[src/rtl/ifu.sv]
// Instruction fetch unit for the single-cycle MIPS core: holds the PC, addresses
// instruction memory, computes next PC and halts cleanly on an illegal fetch target.
module ifu #(
  parameter logic [31:0] PC_RESET = 32'h0000_3000,
  parameter logic [31:0] IM_BASE  = 32'h0000_3000,
  parameter int unsigned IM_WORDS = 1024
) (
  input  logic        clk,
  input  logic        reset,
  input  logic        stall,
  input  logic [1:0]  npc_sel,
  input  logic        br_taken,
  input  logic [31:0] ra_value,
  input  logic [31:0] im_data,
  output logic [9:0]  im_addr,
  output logic [31:0] pc,
  output logic [31:0] pc_plus4,
  output logic [31:0] instr,
  output logic        fault,
  output logic [31:0] fault_pc,
  output logic [31:0] fetch_cnt
);

  typedef enum logic {
    RUN  = 1'b0,
    HALT = 1'b1
  } state_e;

  // Upper bound is kept in 33 bits so a window ending at 2^32 still compares correctly.
  localparam logic [32:0] IM_LO = {1'b0, IM_BASE};
  localparam logic [32:0] IM_HI = IM_LO + (33'(IM_WORDS) << 2);

  state_e      state_q,     state_d;
  logic [31:0] pc_q,        pc_d;
  logic        fault_q,     fault_d;
  logic [31:0] fault_pc_q,  fault_pc_d;
  logic [31:0] fetch_cnt_q, fetch_cnt_d;

  logic [31:0] br_off;
  logic [31:0] tgt;
  logic [32:0] tgt_ext;
  logic        tgt_legal;

  // Only the low 12 bits of (pc - IM_BASE) reach the word index.
  assign im_addr   = 10'((pc_q[11:0] - IM_BASE[11:0]) >> 2);
  assign pc_plus4  = pc_q + 32'd4;
  assign instr     = (state_q == HALT) ? '0 : im_data;
  assign pc        = pc_q;
  assign fault     = fault_q;
  assign fault_pc  = fault_pc_q;
  assign fetch_cnt = fetch_cnt_q;

  assign br_off = {{14{instr[15]}}, instr[15:0], 2'b00};

  always_comb begin
    tgt = pc_plus4;
    unique case (npc_sel)
      2'b00: tgt = pc_plus4;
      2'b01: tgt = br_taken ? (pc_plus4 + br_off) : pc_plus4;
      2'b10: tgt = {pc_plus4[31:28], instr[25:0], 2'b00};
      2'b11: tgt = ra_value;
    endcase
  end

  assign tgt_ext   = {1'b0, tgt};
  assign tgt_legal = (tgt[1:0] == 2'b00) && (tgt_ext >= IM_LO) && (tgt_ext < IM_HI);

  always_comb begin
    state_d     = state_q;
    pc_d        = pc_q;
    fault_d     = fault_q;
    fault_pc_d  = fault_pc_q;
    fetch_cnt_d = fetch_cnt_q;
    if (state_q == RUN && !stall) begin
      // The faulting instruction still retires, so the count advances either way.
      fetch_cnt_d = fetch_cnt_q + 32'd1;
      if (tgt_legal) begin
        pc_d = tgt;
      end else begin
        state_d    = HALT;
        fault_d    = 1'b1;
        fault_pc_d = tgt;
      end
    end
  end

  always_ff @(posedge clk) begin
    if (reset) begin
      state_q     <= RUN;
      pc_q        <= PC_RESET;
      fault_q     <= 1'b0;
      fault_pc_q  <= '0;
      fetch_cnt_q <= '0;
    end else begin
      state_q     <= state_d;
      pc_q        <= pc_d;
      fault_q     <= fault_d;
      fault_pc_q  <= fault_pc_d;
      fetch_cnt_q <= fetch_cnt_d;
    end
  end

endmodule

[config.mk]
export PLATFORM = ihp-sg13g2
export DESIGN_NAME = ifu
export DESIGN_NICKNAME = d
export VERILOG_FILES = /design/src/rtl/ifu.sv
export SDC_FILE = /design/constraint.sdc
export NUM_CORES = 1
export LEC_CHECK = 0
export BUFFER_PORTS_ARGS = -buffer_cell sg13g2_buf_2
export CAP_MARGIN = 20
export CORE_UTILIZATION = 49
export DETAILED_ROUTE_END_ITERATION = 10
export PLACE_DENSITY = 0.84
export SYNTH_ARGS = -nofsm -noshare
export SYNTH_HDL_FRONTEND = slang
export SYNTH_SLANG_ARGS = --single-unit
[constraint.sdc]
create_clock -name clk -period 3.5 [get_ports clk]
set_input_delay 0.175 -clock clk [delete_from_list [all_inputs] [get_ports clk]]
set_output_delay 0.175 -clock clk [all_outputs]
set_load 0.01 [all_outputs]
==> metrics.csv, run 1 <==
metric;value;unit
outcome;complete, but fails checks;
violations;fanout limit;
min_period;3.35;ns
die_h;217;um
clk_latency;0.31;ns
initial_core_util;50.2;%
dr_total_vias;10426;
viasPerCell;6.19;
ys_seq_area_share;29.3;%
cpPeakStageDelay;0.28;ns
p_sw;0.617;mW
max_freq;298;MHz
synth_ff_type;dfrbpq_1;
ioPinCount;241;
cts-root-buf;buf_8;
total_power;3.00;mW
cp_num_buf_inv;5;
grt_first_pass_wirelength;68.6;mm
grt-ovfl-total;0;
crit_required;3.68;ns
postLayoutCoreUtil;62.9;%
max_slew.worst_pin.slew;0.444;ns
path_delay_family;simple AND/OR/NAND/NOR gates;
dpl.hpwl;38.0;mm
dieArea;0.0470;sq mm
yosys.area.top_type;dfrbpq_1;
synth_area;0.0162;sq mm
hold_end;pc[3];
hold_viol;0;
crit_start;pc[10];
n_antenna_cell;0;
clk_pin_slew;0.03;ns
slew_headroom;82.3;%
synth.area.top_cells;dfrbpq_1, xnor2_1, nor2_1, nand2_1, mux2_1;
hold_depth;4;
r2r_slack;0.15;ns
cp_slowest_cell;and4_2;
synth_cells;1245;
r2r-end;fault_pc[11];
route.detailed.drc;0;
startpoint_type;flip-flop;
hold_buffers;0;
r2r_cells;19;
clkPwrFrac;35.5;%
synth.avg_cell_area;13.0;sq um
hold_slack;0.122;ns
antenna_found_initial;0;
cpMostUsedCell;buf_1;
power_frac_comb;13.4;%
drv_fanout;1;
min_path_type;in -> reg;
wl_per_cell;27.3;um
clock_skew;0.0171;ns
ant_nets;0;
htreeDepth;4;
io_buffers;240;
crit_arrival;3.53;ns
grt_max_degree;17;
drt-initial-drc-count;1134;
wl;46.1;mm
dr.pass1.iters;5;
cts_tree;built;
rr_startpoint;pc[10];
p_leak;851;nW
clkSinkCount;97;
yosysMostFrequentCell;nor2_1;
grt_usage;12.5;%
grt_pass1_vias;9811;
ys_seq_elements;97;
die_w;217;um
drv_cap;0;
area_delta_synth_final;25.1;%
yosysWarnings;1;
path_cells;buf_1 > and4_2 > and4_1 > xnor2_1 > xor2_1 > nor4_2 > o21ai_1 > buf_1 > a21oi_2 > o21ai_1 > a221oi_1 > and3_1 > nand4_1 > buf_1 > o21ai_1 > buf_2 > buf_1 > nor2b_1 > nor3_1;
ys_top_cells_by_count;nor2_1, nand2_1, dfrbpq_1, buf_1, o21ai_1;
cts_buffers;17;
routabilityCongestion;0.580;
final_nets;1742;
yosysUniqueCellTypes;40;
tapCellCount;0;
report.final.setup_viol;0;
slew_viol_final;0;
seqPwrFrac;51.1;%
synth_top_cell_area_share;29.3;%
path_class;reg -> reg;
crit_fanout;7;
p_int;2.39;mW
critPathCaptureType;flip-flop;
p_per_area;148;mW/mm^2
irDropWorstVdd;3280;uV
swShare;20.5;%
cts_buffer_depth;2;
hold_path_startpoint;reset;
post-route-period-util;95.8;%
fp.coreArea;0.0322;sq mm
drive_gt1_share;18.3;%
num_rows;47;
worst reg2reg max path, stage by stage, from the launching register on:
cell and delay, ns:
dfrbpq_1 0.20, buf_1 0.15, and4_2 0.28, and4_1 0.24, xnor2_1 0.20, xor2_1 0.17
nor4_2 0.24, o21ai_1 0.11, buf_1 0.13, a21oi_2 0.14, o21ai_1 0.11, a221oi_1 0.22
and3_1 0.18, nand4_1 0.15, buf_1 0.13, o21ai_1 0.12, buf_2 0.15, buf_1 0.15
nor2b_1 0.14, nor3_1 0.05
power groups by stage:
stage          combinational, mW  sequential, mW  clock, mW
5_1_grt                    0.438            1.54       1.12
2_1_floorplan              0.231            1.55          0
4_1_cts                    0.379            1.53       1.08
3_3_place_gp               0.369            1.55          0
3_5_place_dp               0.377            1.55          0
6_report                   0.403            1.53       1.07
sequential cells by signal, indices dropped and copies added, names as in the netlist:
signal	count
fault	1
pc	32
fault_pc	32
fetch_cnt	32
kinds of logic (layout without fill, tap and decap cells):
group | Yosys count | count (layout) | synth area share (%)
other | 1 | 97 | 0.0448
AOI/OAI and AO/OA | 231 | 231 | 15.0
xor gates and xnor gates | 87 | 87 | 7.80
buffers and inverters | 182 | 526 | 9.44
and+or+nand+nor | 609 | 609 | 34.0
DFF | 97 | 97 | 29.3
muxes | 38 | 38 | 4.38
cells in the final DEF (no fill, tap or decap), types with 37 or more instances in the layout:
cell      Yosys  layout
buf_2        17     257
buf_1        86     173
nor2_1      122     120
nand2_1     114     113
tiehi         1      97
dfrbpq_1     97      96
o21ai_1      74      74
inv_1        56      71
xnor2_1      62      62
a21oi_1      60      60
nand3_1      53      53
nor3_1       54      52
nor2b_1      50      50
and2_1       49      49
a22oi_1      41      41
nand2b_1     40      40
mux2_1       37      37
worst max-delay path by stage:
stage | endpoint | slack [ns] | depth (start not counted)
after floorplan | pc[16] | 0.48 | 21
after global placement | fault_pc[5] | 0.13 | 18
after detailed placement | fault_pc[4] | 0.02 | 19
after CTS | fault_pc[15] | 0.00002 | 20
after global routing | fault_pc[11] | -0.13 | 22
final | fault_pc[11] | 0.15 | 19
through the flow:
stage                     std cells  area (sq um)  worst slack, ns  TNS [ns]
after CTS                      1638         19800        0.0000158         0
after floorplan                1341         16900            0.483         0
after global placement         1606         19000            0.133         0
after global routing           1685         20300           -0.126     -1.85
final                          1685         20300            0.148         0
after detailed placement       1606         19000           0.0205         0
layout make-up:
type | count | area [sq um]
clock buffer | 17 | 749
clock inverter | 15 | 81.6
fill | 1791 | 12000
inverter | 59 | 327
multi-input combinational | 965 | 9950
sequential | 97 | 4750
tie | 97 | 704
timing repair buffer | 435 | 3700
layer usage:
metal   GRT usage, %  wire, um  part of all wire [%]  vias to the layer above
Metal3          19.6     20200                    44                      585
Metal5             0        78                  0.17                        -
Metal1             -         -                     -                     5128
Metal2          30.6     22000                    48                     4702
Metal4          1.04      3830                   8.3                       11
repair_timing:
action	CTS	global route
setup buffers	0	47
endpoints found under the setup margin	0	65
resized for setup	0	18
Note: power is estimated with default switching activity, not from simulation.
==> inputs of run 2 (changes only) <==
--- a/config.mk
+++ b/config.mk
@@ -6,7 +6,6 @@
 export NUM_CORES = 1
 export LEC_CHECK = 0
 export BUFFER_PORTS_ARGS = -buffer_cell sg13g2_buf_2
-export CAP_MARGIN = 20
 export CORE_UTILIZATION = 49
 export DETAILED_ROUTE_END_ITERATION = 10
 export PLACE_DENSITY = 0.84
==> constraint.sdc (replaced) <==
create_clock -name clk -period 4.2 [get_ports clk]
set_input_delay 0.21 -clock clk [delete_from_list [all_inputs] [get_ports clk]]
set_output_delay 0.21 -clock clk [all_outputs]
set_load 0.01 [all_outputs]
==> metrics.csv, run 2 (synthesis gave the netlist of run 1 again) <==
metric;value;unit;change
die_w;217;um;unchanged
clk_latency;0.31;ns;about the same
slew_headroom;78.2;%;was 82.3%
path_cells;buf_1 > and4_1 > buf_1 > nand4_1 > xnor2_1 > buf_1 > a22oi_1 > a22oi_1 > a221oi_1 > buf_1 > a21o_1 > nand3_1 > nor4_1 > nand4_1 > nor4_2 > buf_2 > buf_1 > nor3_1 > a21o_1;;was buf_1 > and4_2 > and4_1 > xnor2_1 > xor2_1 > nor4_2 > o21ai_1 > buf_1 > a21oi_2 > o21ai_1 > a221oi_1 > and3_1 > nand4_1 > buf_1 > o21ai_1 > buf_2 > buf_1 > nor2b_1 > nor3_1
tns;0;ns;unchanged
final_cell_mix;buf_2, nor2_1, nand2_1;;was buf_2, buf_1, nor2_1
cts-root-buf;buf_8;;unchanged
min_path_type;in -> reg;;unchanged
cp_slowest_cell;a221oi_1;;was and4_2
dr_total_vias;10185;;was 10426
dieArea;0.0470;sq mm;unchanged
io_buffers;240;;unchanged
clk_pin_slew;0.03;ns;about the same
cpMostUsedCell;buf_1;;unchanged
outcome;complete, but fails checks;;unchanged
ant_nets;0;;unchanged
cts_tree;built;;unchanged
crit_fanout;8;;was 7
violations;fanout limit;;unchanged
cpPeakStageDelay;0.35;ns;was 0.28 ns
tapCellCount;0;;unchanged
postLayoutCoreUtil;60.7;%;was 62.9%
cts_buffer_depth;2;;unchanged
grt_usage;12.5;%;unchanged
area_delta_synth_final;20.8;%;was 25.1%
n_antenna_cell;0;;unchanged
p_per_area;127;mW/mm^2;was 148 mW/mm^2
place_inst;1564;;was 1606
wl;45.3;mm;was 46.1 mm
grt_first_pass_wirelength;68.4;mm;was 68.6 mm
hold_viol;0;;unchanged
path_class;reg -> reg;;unchanged
initial_core_util;50.2;%;unchanged
slew_viol_final;0;;unchanged
cts_buffers;17;;unchanged
max_slew.worst_pin.slew;0.546;ns;was 0.444 ns
dr.pass1.iters;5;;unchanged
crit_arrival;4.03;ns;was 3.53 ns
drive_gt1_share;17.7;%;was 18.3%
preCtsSetupSlack;0.379;ns;was 0.0205 ns
crit_required;4.38;ns;was 3.68 ns
num_rows;47;;unchanged
grt-ovfl-total;0;;unchanged
htreeDepth;4;;unchanged
p_leak;887;nW;was 851 nW
clock_skew;0.0157;ns;was 0.0171 ns
stdcell_count;1603;;was 1685
dpl.hpwl;37.5;mm;was 38.0 mm
critPathCaptureType;flip-flop;;unchanged
antenna_found_initial;0;;unchanged
viasPerCell;6.35;;was 6.19
post-route-period-util;91.8;%;was 95.8%
wl_per_cell;28.3;um;was 27.3 um
grt_max_degree;17;;unchanged
startpoint_type;flip-flop;;unchanged
path_delay_family;simple AND/OR/NAND/NOR gates;;unchanged
rsz0062_at_grt;no;;
route.detailed.drc;0;;unchanged
drt-initial-drc-count;974;;was 1134
report.final.setup_viol;0;;unchanged
routabilityCongestion;0.593;;was 0.580
grt_pass1_vias;9742;;was 9811
layout_commonest_cell;buf_2;;unchanged
drv_cap;0;;unchanged
clkSinkCount;97;;unchanged
irDropWorstVdd;1690;uV;was 3280 uV
min_period;3.86;ns;was 3.35 ns
fillers;1797;;was 1791
ioPinCount;241;;unchanged
drv_fanout;1;;unchanged
final_nets;1660;;was 1742
die_h;217;um;unchanged
cp_num_buf_inv;6;;was 5
setup_ws;0.344;ns;was 0.148 ns
hold_buffers;0;;unchanged
max_freq;259;MHz;was 298 MHz
fp.coreArea;0.0322;sq mm;unchanged
-- run 2: path summary, 6_finish.rpt --
| path | start | endpoint | slack (ns) | depth (start not counted) |
|---|---|---|---|---|
| worst min-delay path | reset | pc[4] | 0.16 | 3 |
| worst min register to register | pc[31] | pc[31] | 0.30 | 1 |
| worst max register to register | pc[5] | pc[9] | 0.34 | 19 |
| worst max-delay path | pc[5] | pc[9] | 0.34 | 19 |
-- run 2: repair_timing --
item,4_1_cts,5_1_grt
setup buffers,0,7
setup endpoints to repair,0,32
resized for setup,0,0
-- run 2: power breakdown --
group	internal, mW	switching, mW	total, mW
Sequential	1.27	0.00804	1.28
Combinational	0.127	0.190	0.317
Clock	0.581	0.300	0.882
-- run 2: cell type report --
class / count / area [sq um] / share of cell area [%]
tie: 97 / 704 / 3.60
clock buffer: 17 / 749 / 3.83
inverter: 59 / 327 / 1.67
multi-input combinational: 965 / 9910 / 50.7
sequential: 97 / 4750 / 24.3
clock inverter: 15 / 81.6 / 0.417
timing repair buffer: 353 / 3040 / 15.5
-- run 2: per-layer routing --
metal | routed length [um] | vias to the layer above | share of wire, % | track usage [%]
Metal1 | - | 4969 | - | -
Metal2 | 21200 | 4643 | 47 | 30.6
Metal3 | 20400 | 556 | 45 | 19.6
Metal4 | 3580 | 17 | 7.9 | 1.08
Metal5 | 105 | - | 0.23 | 0
-- run 2: worst reg2reg max path, stage by stage (launching register included) --
cell and delay (ns):
dfrbpq_1 0.18, buf_1 0.16, and4_1 0.24, buf_1 0.22
nand4_1 0.23, xnor2_1 0.15, buf_1 0.15, a22oi_1 0.21
a22oi_1 0.12, a221oi_1 0.35, buf_1 0.21, a21o_1 0.11
nand3_1 0.17, nor4_1 0.18, nand4_1 0.28, nor4_2 0.22
buf_2 0.19, buf_1 0.15, nor3_1 0.06, a21o_1 0.12
-- run 2: through the flow --
step | instance area (sq um) | hold slack, ns | total power, mW
after floorplan | 16900 | 0.302 | 1.49
after global placement | 18700 | 0.291 | 1.59
after detailed placement | 18700 | 0.298 | 1.60
after CTS | 19500 | 0.133 | 2.48
after global routing | 19600 | 0.112 | 2.56
final | 19600 | 0.158 | 2.48
==> inputs of run 3 (changes only) <==
--- a/config.mk
+++ b/config.mk
@@ -8,7 +8,7 @@
 export BUFFER_PORTS_ARGS = -buffer_cell sg13g2_buf_2
 export CORE_UTILIZATION = 49
 export DETAILED_ROUTE_END_ITERATION = 10
-export PLACE_DENSITY = 0.84
+export PLACE_DENSITY = 0.73
 export SYNTH_ARGS = -nofsm -noshare
 export SYNTH_HDL_FRONTEND = slang
 export SYNTH_SLANG_ARGS = --single-unit
==> constraint.sdc (replaced) <==
create_clock -name clk -period 4.9 [get_ports clk]
set_input_delay 0.245 -clock clk [delete_from_list [all_inputs] [get_ports clk]]
set_output_delay 0.245 -clock clk [all_outputs]
set_load 0.01 [all_outputs]
==> metrics.csv, run 3 (synthesis gave the netlist of run 1 again) <==
metric;value;unit;change
outcome;complete, but fails checks;;unchanged
violations;fanout limit;;unchanged
grtUsagemetal3;19.8;%;was 19.6%
viasPerCell;6.15;;was 6.35
layout_commonest_cell;buf_2;;unchanged
dr.pass1.iters;5;;unchanged
dr_total_vias;9779;;was 10185
antenna_found_initial;0;;unchanged
grt_max_degree;17;;unchanged
drive_gt1_share;17.3;%;was 17.7%
n_antenna_cell;0;;unchanged
crit_fanout;8;;unchanged
area_delta_synth_final;19.9;%;was 20.8%
tapCellCount;0;;unchanged
p_per_area;109;mW/mm^2;was 127 mW/mm^2
postLayoutCoreUtil;60.2;%;was 60.7%
irDropWorstVdd;4970;uV;was 1690 uV
clkSinkCount;97;;unchanged
dpl.hpwl;36.8;mm;was 37.5 mm
die_h;217;um;unchanged
cts_tree;built;;unchanged
startpoint_type;flip-flop;;unchanged
cts_setup_buffers;0;;unchanged
grt_first_pass_wirelength;66.9;mm;was 68.4 mm
r2r_cells;19;;unchanged
grtUsagemetal2;29.5;%;was 30.6%
routabilityCongestion;0.591;;was 0.593
p_leak;892;nW;was 887 nW
fin_area;0.0194;sq mm;was 0.0196 sq mm
min_period;4.29;ns;was 3.86 ns
grt_usage;12.2;%;was 12.5%
wl_per_cell;27.7;um;was 28.3 um
grt.metal4_usage;0.558;%;was 1.08%
min_path_type;in -> reg;;unchanged
clk_latency;0.31;ns;about the same
drv_cap;0;;unchanged
final_nets;1646;;was 1660
total_power;2.12;mW;was 2.48 mW
grt-ovfl-total;0;;unchanged
fp.coreArea;0.0322;sq mm;unchanged
crit_arrival;4.48;ns;was 4.03 ns
clk_pin_slew;0.03;ns;about the same
clock_skew;0.0178;ns;was 0.0157 ns
slew_headroom;78.7;%;was 78.2%
cp_slowest_cell;o21ai_1;;was a221oi_1
r2r_slack;0.61;ns;was 0.34 ns
slew_viol_final;0;;unchanged
tns;0;ns;unchanged
post-route-period-util;87.6;%;was 91.8%
route.detailed.drc;0;;unchanged
critPathCaptureType;flip-flop;;unchanged
num_rows;47;;unchanged
drv_fanout;1;;unchanged
cts-root-buf;buf_8;;unchanged
dieArea;0.0470;sq mm;unchanged
hold_buffers;0;;unchanged
cpMostUsedCell;buf_1;;unchanged
hold_viol;0;;unchanged
dpl_cell_area;0.0186;sq mm;was 0.0187 sq mm
drt-initial-drc-count;789;;was 974
initial_core_util;50.2;%;unchanged
report.final.setup_viol;0;;unchanged
cts_buffer_depth;2;;unchanged
cts_resized;0;;unchanged
wl;44.1;mm;was 45.3 mm
final_cell_mix;buf_2, nor2_1, nand2_1;;unchanged
ioPinCount;241;;unchanged
grt_pass1_vias;9555;;was 9742
ant_nets;0;;unchanged
path_cells;buf_1 > and4_1 > buf_1 > buf_1 > nand2_2 > a221oi_1 > nand3_1 > a21o_1 > a21o_1 > buf_1 > a22oi_1 > o21ai_1 > a221oi_1 > and3_1 > nand4_1 > o21ai_1 > buf_1 > buf_1 > mux2_1;;was buf_1 > and4_1 > buf_1 > nand4_1 > xnor2_1 > buf_1 > a22oi_1 > a22oi_1 > a221oi_1 > buf_1 > a21o_1 > nand3_1 > nor4_1 > nand4_1 > nor4_2 > buf_2 > buf_1 > nor3_1 > a21o_1
rsz0062_at_grt;no;;unchanged
io_buffers;240;;unchanged
grt_most_used_layer;Metal2;;unchanged
max_freq;233;MHz;was 259 MHz
htreeDepth;4;;unchanged
cts_buffers;17;;unchanged
crit_required;5.09;ns;was 4.38 ns
max_slew.worst_pin.slew;0.535;ns;was 0.546 ns
hold_depth;4;;was 3
path_class;reg -> reg;;unchanged
cpPeakStageDelay;0.34;ns;was 0.35 ns
die_w;217;um;unchanged
-- run 3: changes by cell type in the layout (fill, tap and decap cells not counted) --
cell and delta:
buf_2 -5, buf_8 -1, buf_4 -2, buf_1 -6
-- run 3: critical path, delay by kind of cell (launching register included) --
family                 cells  cell delay, ns
AO/OA/AOI/OAI              7            1.59
buffers and inverters      6            1.14
multiplexers               1            0.21
flip-flops                 1            0.21
AND/OR/NAND/NOR            5            1.02
-- run 3: area by class of cell --
class / count / area (sq um)
fillers: 1809 / 12800
multi-input cells: 965 / 9910
flip-flops and latches: 97 / 4750
repair buffers: 339 / 2900
clock buffers: 17 / 749
tie cells: 97 / 704
inverters: 59 / 327
clock inverters: 15 / 81.6
-- run 3: worst paths after layout --
check,startpoint,endpoint
min,stall,fault
max reg2reg,pc[5],fault_pc[5]
min reg2reg,pc[31],pc[31]
max,pc[5],fault_pc[5]
-- run 3: where the power goes --
group	switching, mW	total, mW	internal (mW)
registers	0.00770	1.10	1.09
logic	0.159	0.266	0.106
clock network	0.260	0.759	0.498
total	0.427	2.12	1.69
-- run 3: layer usage --
layer   share of wire (%)  wire length [um]
Metal5               0.10                46
Metal4                5.7              2500
Metal3                 46             20300
Metal2                 48             21300
-- run 3: metrics by stage --
stage / hold WS [ns] / setup WS [ns] / std cells
after CTS: 0.203 / 0.689 / 1589
after global placement: 0.292 / 0.874 / 1557
after detailed placement: 0.292 / 0.713 / 1557
after floorplan: 0.302 / 1.88 / 1341
after global routing: 0.226 / 0.292 / 1589
final: 0.211 / 0.608 / 1589
